==> src/rtl/pit_multi.sv <==
// pit_multi: multi-channel programmable interval timer.
//
// CHANNELS independent WIDTH-bit down-counters share one prescaler tick.
// Each channel is one-shot or repeating; expiry gives a one-cycle pulse on
// expire[i] and sets the sticky pending[i] (write-1-to-clear via ack[i]).
//
// Build option:
//   PIT_PRESCALER_EN defined   -> shared prescaler, tick every prescale+1
//                                 enabled cycles.
//   PIT_PRESCALER_EN undefined -> no prescaler register, tick = enable,
//                                 prescale input is ignored.
//
// Ports:
//   clk, rst_n   clock, synchronous active-low reset
//   enable       global count gate
//   prescale     tick divider (PIT_PRESCALER_EN builds only)
//   cfg_we       configuration write strobe
//   cfg_chan     channel addressed by the write and by rd_count
//   cfg_reload   reload value N (period = N ticks; 0 keeps the channel idle)
//   cfg_mode     bit 0 = run, bit 1 = repeating
//   ack          write-1-to-clear for pending
//   expire       one-cycle expiry pulse per channel
//   pending      sticky expiry flags
//   irq          OR of pending
//   rd_count     current count of channel cfg_chan (0 when out of range)

module pit_multi #(
  parameter int CHANNELS   = 4,
  parameter int WIDTH      = 16,
  parameter int PRESCALE_W = 8,
  parameter int CH_W       = 2
) (
  input  logic                  clk,
  input  logic                  rst_n,
  input  logic                  enable,
  input  logic [PRESCALE_W-1:0] prescale,
  input  logic                  cfg_we,
  input  logic [CH_W-1:0]       cfg_chan,
  input  logic [WIDTH-1:0]      cfg_reload,
  input  logic [1:0]            cfg_mode,
  input  logic [CHANNELS-1:0]   ack,
  output logic [CHANNELS-1:0]   expire,
  output logic [CHANNELS-1:0]   pending,
  output logic                  irq,
  output logic [WIDTH-1:0]      rd_count
);

  logic tick;

`ifdef PIT_PRESCALER_EN
  logic [PRESCALE_W-1:0] pcnt;

  // Free-running: writes never realign it, so the first tick after a write
  // depends on where the prescaler happens to be.
  always_ff @(posedge clk) begin
    if (!rst_n) begin
      pcnt <= '0;
    end else if (enable) begin
      if (pcnt == prescale) pcnt <= '0;
      else                  pcnt <= pcnt + 1'b1;
    end
  end

  assign tick = enable && (pcnt == prescale);
`else
  logic prescale_unused;
  assign prescale_unused = ^prescale;
  assign tick = enable;
`endif

  logic [WIDTH-1:0] count_arr [CHANNELS];

  for (genvar i = 0; i < CHANNELS; i++) begin : g_chan
    logic             wr_hit;
    logic             expiry;
    logic [WIDTH-1:0] cnt_q;
    logic [WIDTH-1:0] rld_q;
    logic             run_q;
    logic             rep_q;
    logic             exp_q;
    logic             pend_q;

    // Out-of-range cfg_chan values match no channel, so those writes drop.
    assign wr_hit = cfg_we && (cfg_chan == CH_W'(i));

    // A write on the same edge pre-empts the expiry entirely.
    assign expiry = tick && run_q && (cnt_q == WIDTH'(1)) && !wr_hit;

    always_ff @(posedge clk) begin
      if (!rst_n) begin
        cnt_q <= '0;
        rld_q <= '0;
        run_q <= 1'b0;
        rep_q <= 1'b0;
        exp_q <= 1'b0;
      end else begin
        exp_q <= expiry;
        if (wr_hit) begin
          rld_q <= cfg_reload;
          cnt_q <= cfg_reload;
          run_q <= cfg_mode[0] && (cfg_reload != '0);
          rep_q <= cfg_mode[1];
        end else if (tick && run_q) begin
          if (cnt_q > WIDTH'(1)) begin
            cnt_q <= cnt_q - 1'b1;
          end else if (expiry) begin
            if (rep_q) begin
              cnt_q <= rld_q;
            end else begin
              cnt_q <= '0;
              run_q <= 1'b0;
            end
          end
        end
      end
    end

    // Set beats ack when both land on the same edge.
    always_ff @(posedge clk) begin
      if (!rst_n)      pend_q <= 1'b0;
      else if (expiry) pend_q <= 1'b1;
      else if (ack[i]) pend_q <= 1'b0;
    end

    assign expire[i]    = exp_q;
    assign pending[i]   = pend_q;
    assign count_arr[i] = cnt_q;
  end

  assign irq = |pending;

  always_comb begin
    rd_count = '0;
    for (int i = 0; i < CHANNELS; i++) begin
      if (cfg_chan == CH_W'(i)) rd_count = count_arr[i];
    end
  end

endmodule

==> config.mk <==
export PLATFORM = ihp-sg13g2
export DESIGN_NAME = pit_multi
export DESIGN_NICKNAME = d
export VERILOG_FILES = /design/src/rtl/pit_multi.sv
export SDC_FILE = /design/constraint.sdc
export NUM_CORES = 1
export LEC_CHECK = 0
export ABC_AREA = 1
export BUFFER_PORTS_ARGS = -buffer_cell sg13g2_buf_2
export CORE_ASPECT_RATIO = 1.4
export CORE_MARGIN = 20
export CORE_UTILIZATION = 65
export CTS_BUF_LIST = sg13g2_buf_8
export DETAILED_ROUTE_END_ITERATION = 6
export GPL_TIMING_DRIVEN = 0
export HOLD_SLACK_MARGIN = 0.15
export PLACE_DENSITY = 0.87
export SLEW_MARGIN = 20
export SYNTH_ARGS = -nofsm -noshare
export SYNTH_HDL_FRONTEND = slang
export SYNTH_SLANG_ARGS = --single-unit
==> constraint.sdc <==
create_clock -name clk -period 3.7 [get_ports clk]
set_clock_uncertainty 0.1 [all_clocks]
set_input_delay 0.185 -clock clk [delete_from_list [all_inputs] [get_ports clk]]
set_output_delay 0.185 -clock clk [all_outputs]
set_load 0.03 [all_outputs]
==> summary.md, run 1 <==
| Metric | Value |
|---|---|
| Share of cells above drive strength 1 | between 10% and 20% |
| Routed wire per std cell | around 28 µm |
| Max-fanout violation count | 1 |
| Area growth from synthesis to layout | 21.16% |
| CTS Root Cell | buf_8 |
| Worst path top cell family by delay | simple AND/OR/NAND/NOR gates |
| Distinct cell type count after synthesis | 34 |
| Fin crit period | between 1500 and 2000 ps |
| Global route overflow | 0 |
| DIE AREA | between 0.03 and 0.04 mm² |
| Gr busiest metal | Metal2 |
| Worst-skew pair later-pin latency | ~310 ps |
| CP Launch Type | register |
| F_max | 527.5 MHz |
| Cts repair resizes | 0 |
| Most frequent CP cell | nand3_1 |
| Hold-fix buffers, CTS | 22 |
| Total number of vias | approximately 9800 |
| Antenna violation net count after detailed routing | 0 |
| Via density per instance | about 6.3 |
| Io pins | ~60 |
| CTS clk-pin slew, worst paths | approximately 30 ps |
| Post-Syn Area | between 0.015 and 0.02 mm² |
| Crit path max fanout | 8 |
| Mapped Avg Cell Area | 13.34 µm² |
| Worst setup startpoint | g_chan[0].cnt_q[1] |
| Status | complete, but fails checks |
| Diode count | 0 |
| Final WL | 43160 µm |
| Slowest Stage Delay on Critical Path | between 200 and 300 ps |
| Final hold violation count | 0 |
| RR Startpoint | g_chan[0].cnt_q[1] |
| Total negative setup slack | 0 ps |
| Initial antenna violation count | 0 |
| Postcts setup bufs | 0 |
| CP max-delay cell | dfrbpq_1 |
| Worst R2R Path Depth | 11 |
| Num tapcells | 0 |
| Final setup fails | 0 |
| Crit path depth | 11 |
| CTS Buffer Depth | 3 |
| MaxCap Viol Count | 0 |
| CP bufs+invs | 4 |
| Syn. warnings | 1 |
| First-pass GRT wire length | approximately 64000 µm |
| CTS sink cnt | approximately 140 |
| Metal2 usage | 38.49% |
| Final period utilization | between 50% and 60% |
| Metal3 Use GR | between 20% and 30% |
| LEAKAGE | 0.4012 µW |
| Port bufs | between 40 and 50 |
| Tightest Hold Check Type | in -> reg |
| Row count | 48 |
| Total Routing Usage GR | 14.56% |
| Unrepaired setup endpoints after global routing | no |
| Pin count of the biggest net entering global routing | 17 |
| Failing checks | fanout limit |
| Sequential share of the synthesized area | a little over two fifths |
| Final GP Congestion | about 0.54 |
| Num CTS Buffers | 49 |
| Synthesized instance count | 1226 |
| Vias in the first global route | approximately 9000 |
| Die Height | approximately 230 µm |
| Max-slew violation count | 0 |
| Worst vdd ir | 3.738 mV |
| # DRC | 0 |
| CP required | 3770 ps |
| Worst Hold Slack | roughly 170 ps |
| Total power | roughly 4400 µW |
| Routing usage on Metal4 | 2.110% |
| HPWL after detailed placement | roughly 33000 µm |
| Crit path cell chain | nor3_1 > buf_4 > buf_1 > nand3_1 > nor2b_2 > nor2b_2 > buf_8 > buf_1 > nand3_1 > nand3_1 > a21oi_1 |
| CORE AREA | roughly 0.024 mm² |
| CP Class | reg -> reg |
| Initial DRC Count | ~880 |
| RR Endpoint | g_chan[0].cnt_q[14] |
| Setup crit end | g_chan[0].cnt_q[14] |
| Worst EP arrival | 1960 ps |
| FF-to-FF setup slack | ~1800 ps |
| H-tree depth | 5 |
| Die Wd | ~170 µm |
| Final #Nets | approximately 1600 |
| TritonRoute pass-1 iters | 5 |
| Slew @ Worst Pin | 426.1 ps |
| #FFs+latches synth | approximately 140 |
| Slew HR | around 83% |
| PD cells | between 200 and 250 mW/mm² |
| Crit end category | register |
| Initial Utilization | a little under 70% |
| CTS tree | built |
==> stage by stage <==
stage / instances / setup WS (ps) / area, µm² / utilization, %
final: 1558 / 1804 / 19820 / 81.58
after global routing: 1558 / 1674 / 19820 / 81.58
after CTS: 1558 / 1838 / 19820 / 81.58
after detailed placement: 1471 / 1848 / 18220 / 74.99
after global placement: 1414 / 2070 / 17810 / 73.28
after floorplan: 1369 / 2384 / 17400 / -
==> tightest hold or removal path, delay by kind of cell <==
kind | cells | cell delay, ps
AO/OA/AOI/OAI | 1 | 70
AND/OR/NAND/NOR | 1 | 90
buffers and inverters | 1 | 180
==> flip-flops by register name (all words and copies together) (netlist names) <==
name,count
g_chan.cnt_q,64
g_chan.exp_q,4
g_chan.pend_q,4
g_chan.rep_q,4
g_chan.rld_q,64
g_chan.run_q,4
==> cell type report <==
| class | instances | area, µm² |
|---|---|---|
| Clock buffer | 49 | 1156 |
| Sequential cell | 144 | 7054 |
| Fill cell | 1032 | 4476 |
| Buffer | 88 | 979.8 |
| Inverter | 90 | 511.7 |
| Tie cell | 144 | 1045 |
| Clock inverter | 16 | 87.09 |
| Multi-Input combinational cell | 903 | 7807 |
| Timing Repair Buffer | 124 | 1181 |
==> worst min-delay path by stage <==
stage	startpoint	end	slack, ps	cells past startpoint
6_report	cfg_reload[5]	g_chan[1].rld_q[5]	170	3
5_1_grt	cfg_reload[5]	g_chan[1].rld_q[5]	160	3
4_1_cts	cfg_reload[5]	g_chan[1].rld_q[5]	150	3
3_5_place_dp	g_chan[1].rld_q[7]	g_chan[1].rld_q[7]	190	2
3_3_place_gp	g_chan[1].rld_q[7]	g_chan[1].rld_q[7]	190	2
2_1_floorplan	g_chan[1].rld_q[7]	g_chan[1].rld_q[7]	180	2
==> logic make-up after synthesis <==
logic type | Yosys count | share of synthesized area, %
other | 1 | 0.04436
xor gates and xnor gates | 20 | 1.775
buffers and inverters | 178 | 9.117
DFF | 144 | 43.12
AOI/OAI and AO/OA | 278 | 16.06
and+or+nand+nor | 605 | 29.88
==> per-layer routing <==
metal / up-vias / wire length [µm]
Metal1: 4662 / -
Metal3: 748 / 17160
Metal4: 17 / 5780
Metal2: 4381 / 20030
Metal5: - / 192
==> cell usage in the layout (no fill, tap or decap), types with 4 or more instances in the layout <==
cell / netlist / final
nor3_1: 11 / 11
buf_2: 12 / 57
nand2_2: 10 / 10
nand2_1: 271 / 271
tiehi: 1 / 144
nand3b_1: 6 / 6
nand3_1: 64 / 64
buf_1: 53 / 110
a21oi_2: 4 / 4
buf_4: 10 / 10
dlygate4sd3_1: 0 / 22
xnor2_1: 17 / 17
nand4_1: 19 / 19
nor2_2: 29 / 29
buf_8: 10 / 59
nor2_1: 150 / 150
dfrbpq_1: 144 / 144
o21ai_1: 68 / 68
nand2b_1: 14 / 14
a22oi_1: 40 / 40
a21oi_1: 163 / 163
nor4_1: 8 / 8
inv_1: 84 / 100
nor2b_1: 15 / 15
==> Yosys cell counts <==
cell | number | area share (%)
nor3_1 | 11 | 0.61
nand3_1 | 64 | 3.5
xnor2_1 | 17 | 1.5
nor2b_1 | 15 | 0.83
buf_1 | 53 | 2.4
o21ai_1 | 68 | 3.8
dlygate4sd1_1 | 1 | 0.089
buf_4 | 10 | 0.89
and2_1 | 3 | 0.17
nor4_1 | 8 | 0.53
nand4_1 | 19 | 1.3
buf_2 | 12 | 0.67
nand3b_1 | 6 | 0.47
a21o_1 | 2 | 0.16
nor2b_2 | 3 | 0.23
tiehi | 1 | 0.044
nor2_2 | 29 | 1.9
a21oi_2 | 4 | 0.35
xor2_1 | 3 | 0.27
a221oi_1 | 1 | 0.089
dfrbpq_1 | 144 | 43
nor2_1 | 150 | 6.7
inv_1 | 84 | 2.8
a21oi_1 | 163 | 9.0
inv_2 | 3 | 0.13
nand2_1 | 271 | 12
a22oi_1 | 40 | 2.7
nand2b_2 | 1 | 0.089
inv_4 | 3 | 0.20
buf_16 | 2 | 0.55
nand2b_1 | 14 | 0.78
buf_8 | 10 | 1.4
nand2_2 | 10 | 0.67
or4_1 | 1 | 0.089
==> where the power goes <==
| group | internal (µW) | switching [µW] |
|---|---|---|
| clock | 981 | 521 |
| sequential | 2180 | 35.6 |
| combinational | 272 | 445 |
No activity file was read; power rests on OpenSTA's default activity.
==> inputs of run 2 (changes only) <==
- CORE_UTILIZATION: 65 -> 62
- PLACE_DENSITY: 0.87 -> 0.83
- clock period: 3.7 -> 1.95 ns (I/O delays scaled with it)
==> run 2 against run 1 <==
  * The flow still finishes with violations (fanout limit)
  * Global-route usage down 0.18 points
  * Critical endpoint is now g_chan[2].run_q
  * Sequential power increased by 90%
  * Combinational power grew 91%
  * Cell count grew 0.90%
  * Critical path depth did not move
  * Worst hold slack better by 23 ps
  * Largest cell class unchanged
  * Register-to-register slack worse by 1700 ps
==> summary.md, run 2 (synthesis gave the netlist of run 1 again) <==
| Metric | Value |
|---|---|
| Area growth from synthesis to layout | 22.29% |
| Share of cells above drive strength 1 | between 10% and 20% |
| Most frequent CP cell | buf_2 |
| Final #Nets | roughly 1600 |
| Regs by FF count | g_chan.cnt_q: 64 flops, g_chan.rld_q: 64 flops |
| Pin count of the biggest net entering global routing | 17 |
| Tightest Hold Check Type | in -> reg |
| Commonest non-fill, non-tap cell in the layout | nand2_1 |
| Crit path max fanout | 8 |
| Slew @ Worst Pin | 346.9 ps |
| Final setup fails | 0 |
| CTS Root Cell | buf_8 |
| Worst Setup Slack, final | around 11 ps |
| First-pass GRT wire length | roughly 66000 µm |
| Crit path cell chain | dlygate4sd3_1 > buf_2 > nand2_1 > buf_2 > buf_1 > inv_1 > buf_2 > buf_1 > nor2_1 > a221oi_1 > dlygate4sd3_1 |
| Via density per instance | around 6.3 |
| Worst EP arrival | 2030 ps |
| FF-to-FF setup slack | 70 ps |
| Fin crit period | 1939 ps |
| Failing checks | fanout limit |
| Port bufs | 45 |
| Total number of vias | 9893 |
| CORE AREA | approximately 0.026 mm² |
| Slowest Stage Delay on Critical Path | between 400 and 500 ps |
| Routing usage on Metal4 | 2.736% |
| DIE AREA | 0.04117 mm² |
| Initial Utilization | roughly 63% |
| Worst-skew pair later-pin latency | ~300 ps |
| CP Launch Type | primary input |
| Global route overflow | 0 |
| Most frequent cells in the layout | 271 x nand2_1, 163 x a21oi_1, 150 x nor2_1 |
| Num CTS Buffers | 49 |
| Num tapcells | 0 |
| CTS sink cnt | around 140 |
| TritonRoute pass-1 iters | 5 |
| Slew HR | between 80% and 90% |
| Initial DRC Count | 917 |
| Status | complete, but fails checks |
| MaxCap Viol Count | 0 |
| CTS tree | built |
| Final hold violation count | 0 |
| FILL cells | 1183 |
| Final period utilization | roughly 99% |
| Die Wd | roughly 180 µm |
| LEAKAGE | between 0.4 and 0.5 µW |
| Max-fanout violation count | 1 |
| DP Worst Slack | 146.4 ps |
| # DRC | 0 |
| CP Class | in -> reg |
| HPWL after detailed placement | between 30000 and 40000 µm |
| Die Height | about 230 µm |
| F_max | approximately 520 MHz |
| Io pins | a little over 60 |
| Final GP Congestion | between 0.5 and 0.6 |
| Total Routing Usage GR | between 10 and 15% |
| Worst Hold Slack | approximately 190 ps |
| CTS Buffer Depth | 3 |
| CP max-delay cell | dlygate4sd3_1 |
| PD cells | 422.5 mW/mm² |
| Initial antenna violation count | 0 |
| Crit end category | register |
| Routed wire per std cell | roughly 28 µm |
| CTS clk-pin slew, worst paths | 30 ps |
| Metal2 usage | 37.05% |
| Vias in the first global route | roughly 9000 |
| Final WL | 44100 µm |
| Worst vdd ir | between 8 and 9 mV |
| Max-slew violation count | 0 |
| Row count | 50 |
| CP required | about 2000 ps |
| H-tree depth | 5 |
| Metal3 Use GR | a little under 20% |
| Antenna violation net count after detailed routing | 0 |
| Diode count | 0 |
| Gr busiest metal | Metal2 |
run 2: cell types whose count changed in the layout (fill, tap and decap cells not counted):
cell and delta:
dlygate4sd3_1 +9, buf_1 +4, buf_2 +1
run 2: per-layer routing:
metal	vias to the layer above	wire [µm]	share of wire (%)
Metal4	19	6707	15
Metal1	4678	-	-
Metal3	841	16900	38
Metal2	4355	20180	46
Metal5	-	323	0.73
run 2: worst paths after layout:
kind,endpoint,from,cells past startpoint
max,g_chan[2].run_q,cfg_we,11
min,g_chan[2].rld_q[6],cfg_chan[0],7
max reg2reg,g_chan[0].cnt_q[6],g_chan[0].cnt_q[1],12
min reg2reg,g_chan[3].rld_q[6],g_chan[3].rld_q[6],2
run 2: layout make-up:
cell class                      instances  area [µm²]  area share, %
Buffer                                 88       979.8          4.897
Clock buffer                           49        1156          5.777
Clock inverter                         16       87.09         0.4353
Inverter                               90       511.7          2.557
Multi-Input combinational cell        903        7807          39.02
Sequential cell                       144        7054          35.26
Tie cell                              144        1045          5.224
Timing Repair Buffer                  138        1366          6.829
run 2: power by group:
| group | switching [µW] | internal, µW |
|---|---|---|
| combinational | 844 | 525 |
| clock | 1010 | 1860 |
| sequential | 69.0 | 4140 |
| total | 1930 | 6530 |
run 2: what timing repair did:
action / CTS / global route
setup buffers: 0 / 5
hold endpoints to repair: 130 / 0
setup endpoints to repair: 0 / 11
gates resized for setup: 0 / 1
hold buffers: 31 / 0
run 2: stage by stage:
| step | instances | TNS (ps) | cell area, µm² | util [%] | total power, µW |
|---|---|---|---|---|---|
| 2_1_floorplan | 1369 | 0 | 17400 | - | 5152 |
| 3_3_place_gp | 1414 | 0 | 17810 | 68.87 | 5442 |
| 3_5_place_dp | 1471 | 0 | 18220 | 70.47 | 5520 |
| 4_1_cts | 1567 | 0 | 19970 | 77.24 | 8403 |
| 5_1_grt | 1572 | -17.69 | 20010 | 77.38 | 8711 |
| 6_report | 1572 | 0 | 20010 | 77.38 | 8453 |
run 2: worst max-delay path: cells and delay by family:
kind / cells / cell delay, ps
simple gates: 2 / 150
buf+inv: 8 / 1570
compound gates: 1 / 190
==> inputs of run 3 (changes only) <==
- ABC_AREA: 1 -> unset
==> run 3 against run 2 <==
  * The run still ends with fanout limit unresolved
  * Global-route usage rose by 0.87 points
  * Combinational power is 3% higher
  * Via count rose by 1.6%
  * Fmax up 0.95%
  * Clock-buffer cell count did not move
  * Sequential power hardly changed
  * Critical endpoint is now g_chan[3].cnt_q[11]
  * Largest power group unchanged
==> summary.md, run 3 <==
| Metric | Value |
|---|---|
| Status | complete, but fails checks |
| Failing checks | fanout limit |
| Hold_sp | g_chan[2].rld_q[4] |
| Post-Syn Area | about 0.017 mm² |
| Max-slew violation count | 0 |
| Io pins | a little over 60 |
| Worst vdd ir | 15.06 mV |
| Synthesized instance count | between 1000 and 1500 |
| Tightest Hold Check Type | reg -> reg |
| CTS tree | built |
| Die Wd | about 180 µm |
| Initial DRC Count | ~1000 |
| Total Routing Usage GR | ~15% |
| Final period utilization | a little over nine tenths |
| Max-fanout violation count | 1 |
| Placed Cells | ~1300 |
| Routed wire per std cell | ~33 µm |
| Area growth from synthesis to layout | 22.97% |
| FF-to-FF setup slack | 30 ps |
| Final hold violation count | 0 |
| Worst Hold Slack | roughly 200 ps |
| First-pass GRT wire length | about 70000 µm |
| Vias in the first global route | 9259 |
| Mapped Avg Cell Area | 15.14 µm² |
| Slew @ Worst Pin | 391.9 ps |
| Share of cells above drive strength 1 | 12.03% |
| Row count | 50 |
| Num tapcells | 0 |
| Synth top area share | between 40% and 50% |
| Via density per instance | approximately 6.9 |
| Diode count | 0 |
| Pin count of the biggest net entering global routing | 17 |
| Worst-skew pair later-pin latency | roughly 300 ps |
| FILL cells | ~1100 |
| Initial Utilization | a little under two thirds |
| LEAKAGE | 0.4977 µW |
| CTS sink cnt | about 140 |
| Worst R2R Path Depth | 12 |
| Crit path max fanout | 8 |
| Yosys top cell by area | dfrbpq_1 |
| Unrepaired setup endpoints after global routing | no |
| Distinct cell type count after synthesis | 38 |
| Port bufs | 32 |
| Commonest non-fill, non-tap cell in the layout | nand2_1 |
| Final #Nets | between 1000 and 1500 |
| CP Launch Type | register |
| Initial antenna violation count | 0 |
| Hold depth | 2 |
| Syn. warnings | 1 |
| #FFs+latches synth | between 100 and 150 |
| CP bufs+invs | 6 |
| RR Startpoint | g_chan[3].cnt_q[0] |
| Sequential share of the synthesized area | between 40% and 50% |
| H-tree depth | 5 |
| CTS Buffer Depth | 3 |
| Die Height | around 230 µm |
| CP required | between 2000 and 2500 ps |
| Most frequent cell after synthesis | nand2_1 |
| Total number of vias | around 10000 |
| Finished Layout Cells | 1455 |
| Fin crit period | roughly 1900 ps |
| List of most frequent post-synthesis cells | 179 x nand2_1, 165 x a21oi_1, 144 x dfrbpq_1, 96 x o21ai_1, 89 x buf_1 |
| RR Endpoint | g_chan[3].cnt_q[11] |
| Crit end category | register |
| Total negative setup slack | 0 ps |
| Worst Hold Path EP | g_chan[2].rld_q[4] |
| DIE AREA | between 0.04 and 0.05 mm² |
| TritonRoute pass-1 iters | 7 |
| CP max-delay cell | a221oi_1 |
| Slowest Stage Delay on Critical Path | between 200 and 250 ps |
| Top post-synthesis cells by area | dfrbpq_1 43%, a21oi_1 9.1%, nand2_1 7.9% |
| CTS clk-pin slew, worst paths | approximately 30 ps |
| Slew HR | between 80 and 90% |
| HPWL after detailed placement | approximately 35000 µm |
| Worst path top cell family by delay | buffers and inverters |
| CP Class | reg -> reg |
| Top_reg_cell synth | dfrbpq_1 |
| MaxCap Viol Count | 0 |
| Final GP Congestion | around 0.55 |
| Antenna violation net count after detailed routing | 0 |
| PD cells | 417.8 mW/mm² |
| Final setup fails | 0 |
| Regs by FF count | g_chan.cnt_q: 64 flops, g_chan.rld_q: 64 flops |
| Global route overflow | 0 |
| Crit path cell chain | buf_2 > buf_1 > nor4_2 > and2_1 > buf_2 > a21o_1 > buf_8 > buf_8 > buf_1 > a21oi_1 > a221oi_1 > nor2_1 |
| Num CTS Buffers | between 40 and 50 |
| CORE AREA | roughly 0.026 mm² |
| Worst EP arrival | approximately 2000 ps |
| Most frequent cells in the layout | 179 x nand2_1, 171 x buf_1, 165 x a21oi_1 |
| CTS Root Cell | buf_8 |
| # DRC | 0 |
| F_max | about 520 MHz |
| Final WL | approximately 47000 µm |
-- run 3: power by group --
| part | total, µW | switching (µW) | internal [µW] |
|---|---|---|---|
| sequential | 4210 | 61.5 | 4150 |
| combinational | 1410 | 817 | 590 |
| clock | 2880 | 1010 | 1860 |
-- run 3: repair_timing --
item | in CTS | in global routing
endpoints found under the setup margin | 13 | 34
hold buffers | 28 | 0
pin swaps | 4 | 8
setup buffers | 4 | 14
resized for setup | 4 | 13
hold endpoints to repair | 93 | 0
-- run 3: cells by family (layout without fill, tap and decap cells) --
family / after synthesis / in the layout / synth area share (%)
DFF: 144 / 144 / 42.68
buffers and inverters: 162 / 382 / 9.737
AOI/OAI and AO/OA: 329 / 329 / 19.35
and+or+nand+nor: 422 / 422 / 22.86
xor gates and xnor gates: 15 / 15 / 1.317
other: 1 / 144 / 0.04391
muxes: 19 / 19 / 4.018
-- run 3: how the worst max path moves through the flow --
stage                        from                  end  slack (ps)  cells past startpoint
2_1_floorplan  g_chan[2].cnt_q[4]   g_chan[2].cnt_q[1]         500                      9
3_3_place_gp   g_chan[3].cnt_q[6]  g_chan[3].cnt_q[14]         340                      8
3_5_place_dp   g_chan[1].cnt_q[0]  g_chan[1].cnt_q[14]         -90                     12
4_1_cts        g_chan[1].cnt_q[0]  g_chan[1].cnt_q[14]           2                     12
5_1_grt        g_chan[3].cnt_q[0]  g_chan[3].cnt_q[11]           3                     12
6_report       g_chan[3].cnt_q[0]  g_chan[3].cnt_q[11]          30                     12
-- run 3: worst reg2reg max path: cells and delay by family, from the launching register on --
kind | cells | stage delay, ps
buf+inv | 6 | 680
simple gates | 3 | 410
compound gates | 3 | 450
flops | 1 | 170
-- run 3: stage by stage --
| step | utilization (%) | instance area (µm²) | setup WS [ps] | power, µW |
|---|---|---|---|---|
| after floorplan | - | 17570 | 501.7 | 5152 |
| after global routing | 78.07 | 20330 | 3.231 | 8701 |
| after detailed placement | 70.73 | 18420 | -94.48 | 5509 |
| after global placement | 68.59 | 17860 | 344.5 | 5431 |
| final | 78.07 | 20330 | 29.26 | 8493 |
| after CTS | 77.51 | 20180 | 1.736 | 8385 |
-- run 3: area by class of cell --
cell class / instances / area (µm²) / area share [%]
inverter: 21 / 114.3 / 0.5623
timing repair buffer: 155 / 1466 / 7.212
multi-input combinational: 785 / 7909 / 38.91
clock inverter: 16 / 87.09 / 0.4285
sequential: 144 / 7054 / 34.71
buffer: 141 / 1495 / 7.355
clock buffer: 49 / 1156 / 5.686
tie: 144 / 1045 / 5.141
-- run 3: routing by layer --
metal	part of all wire (%)	wire, µm	track usage (%)
Metal3	39	18650	21.50
Metal4	17	8200	4.779
Metal2	42	19990	36.89
Metal5	0.95	451	0
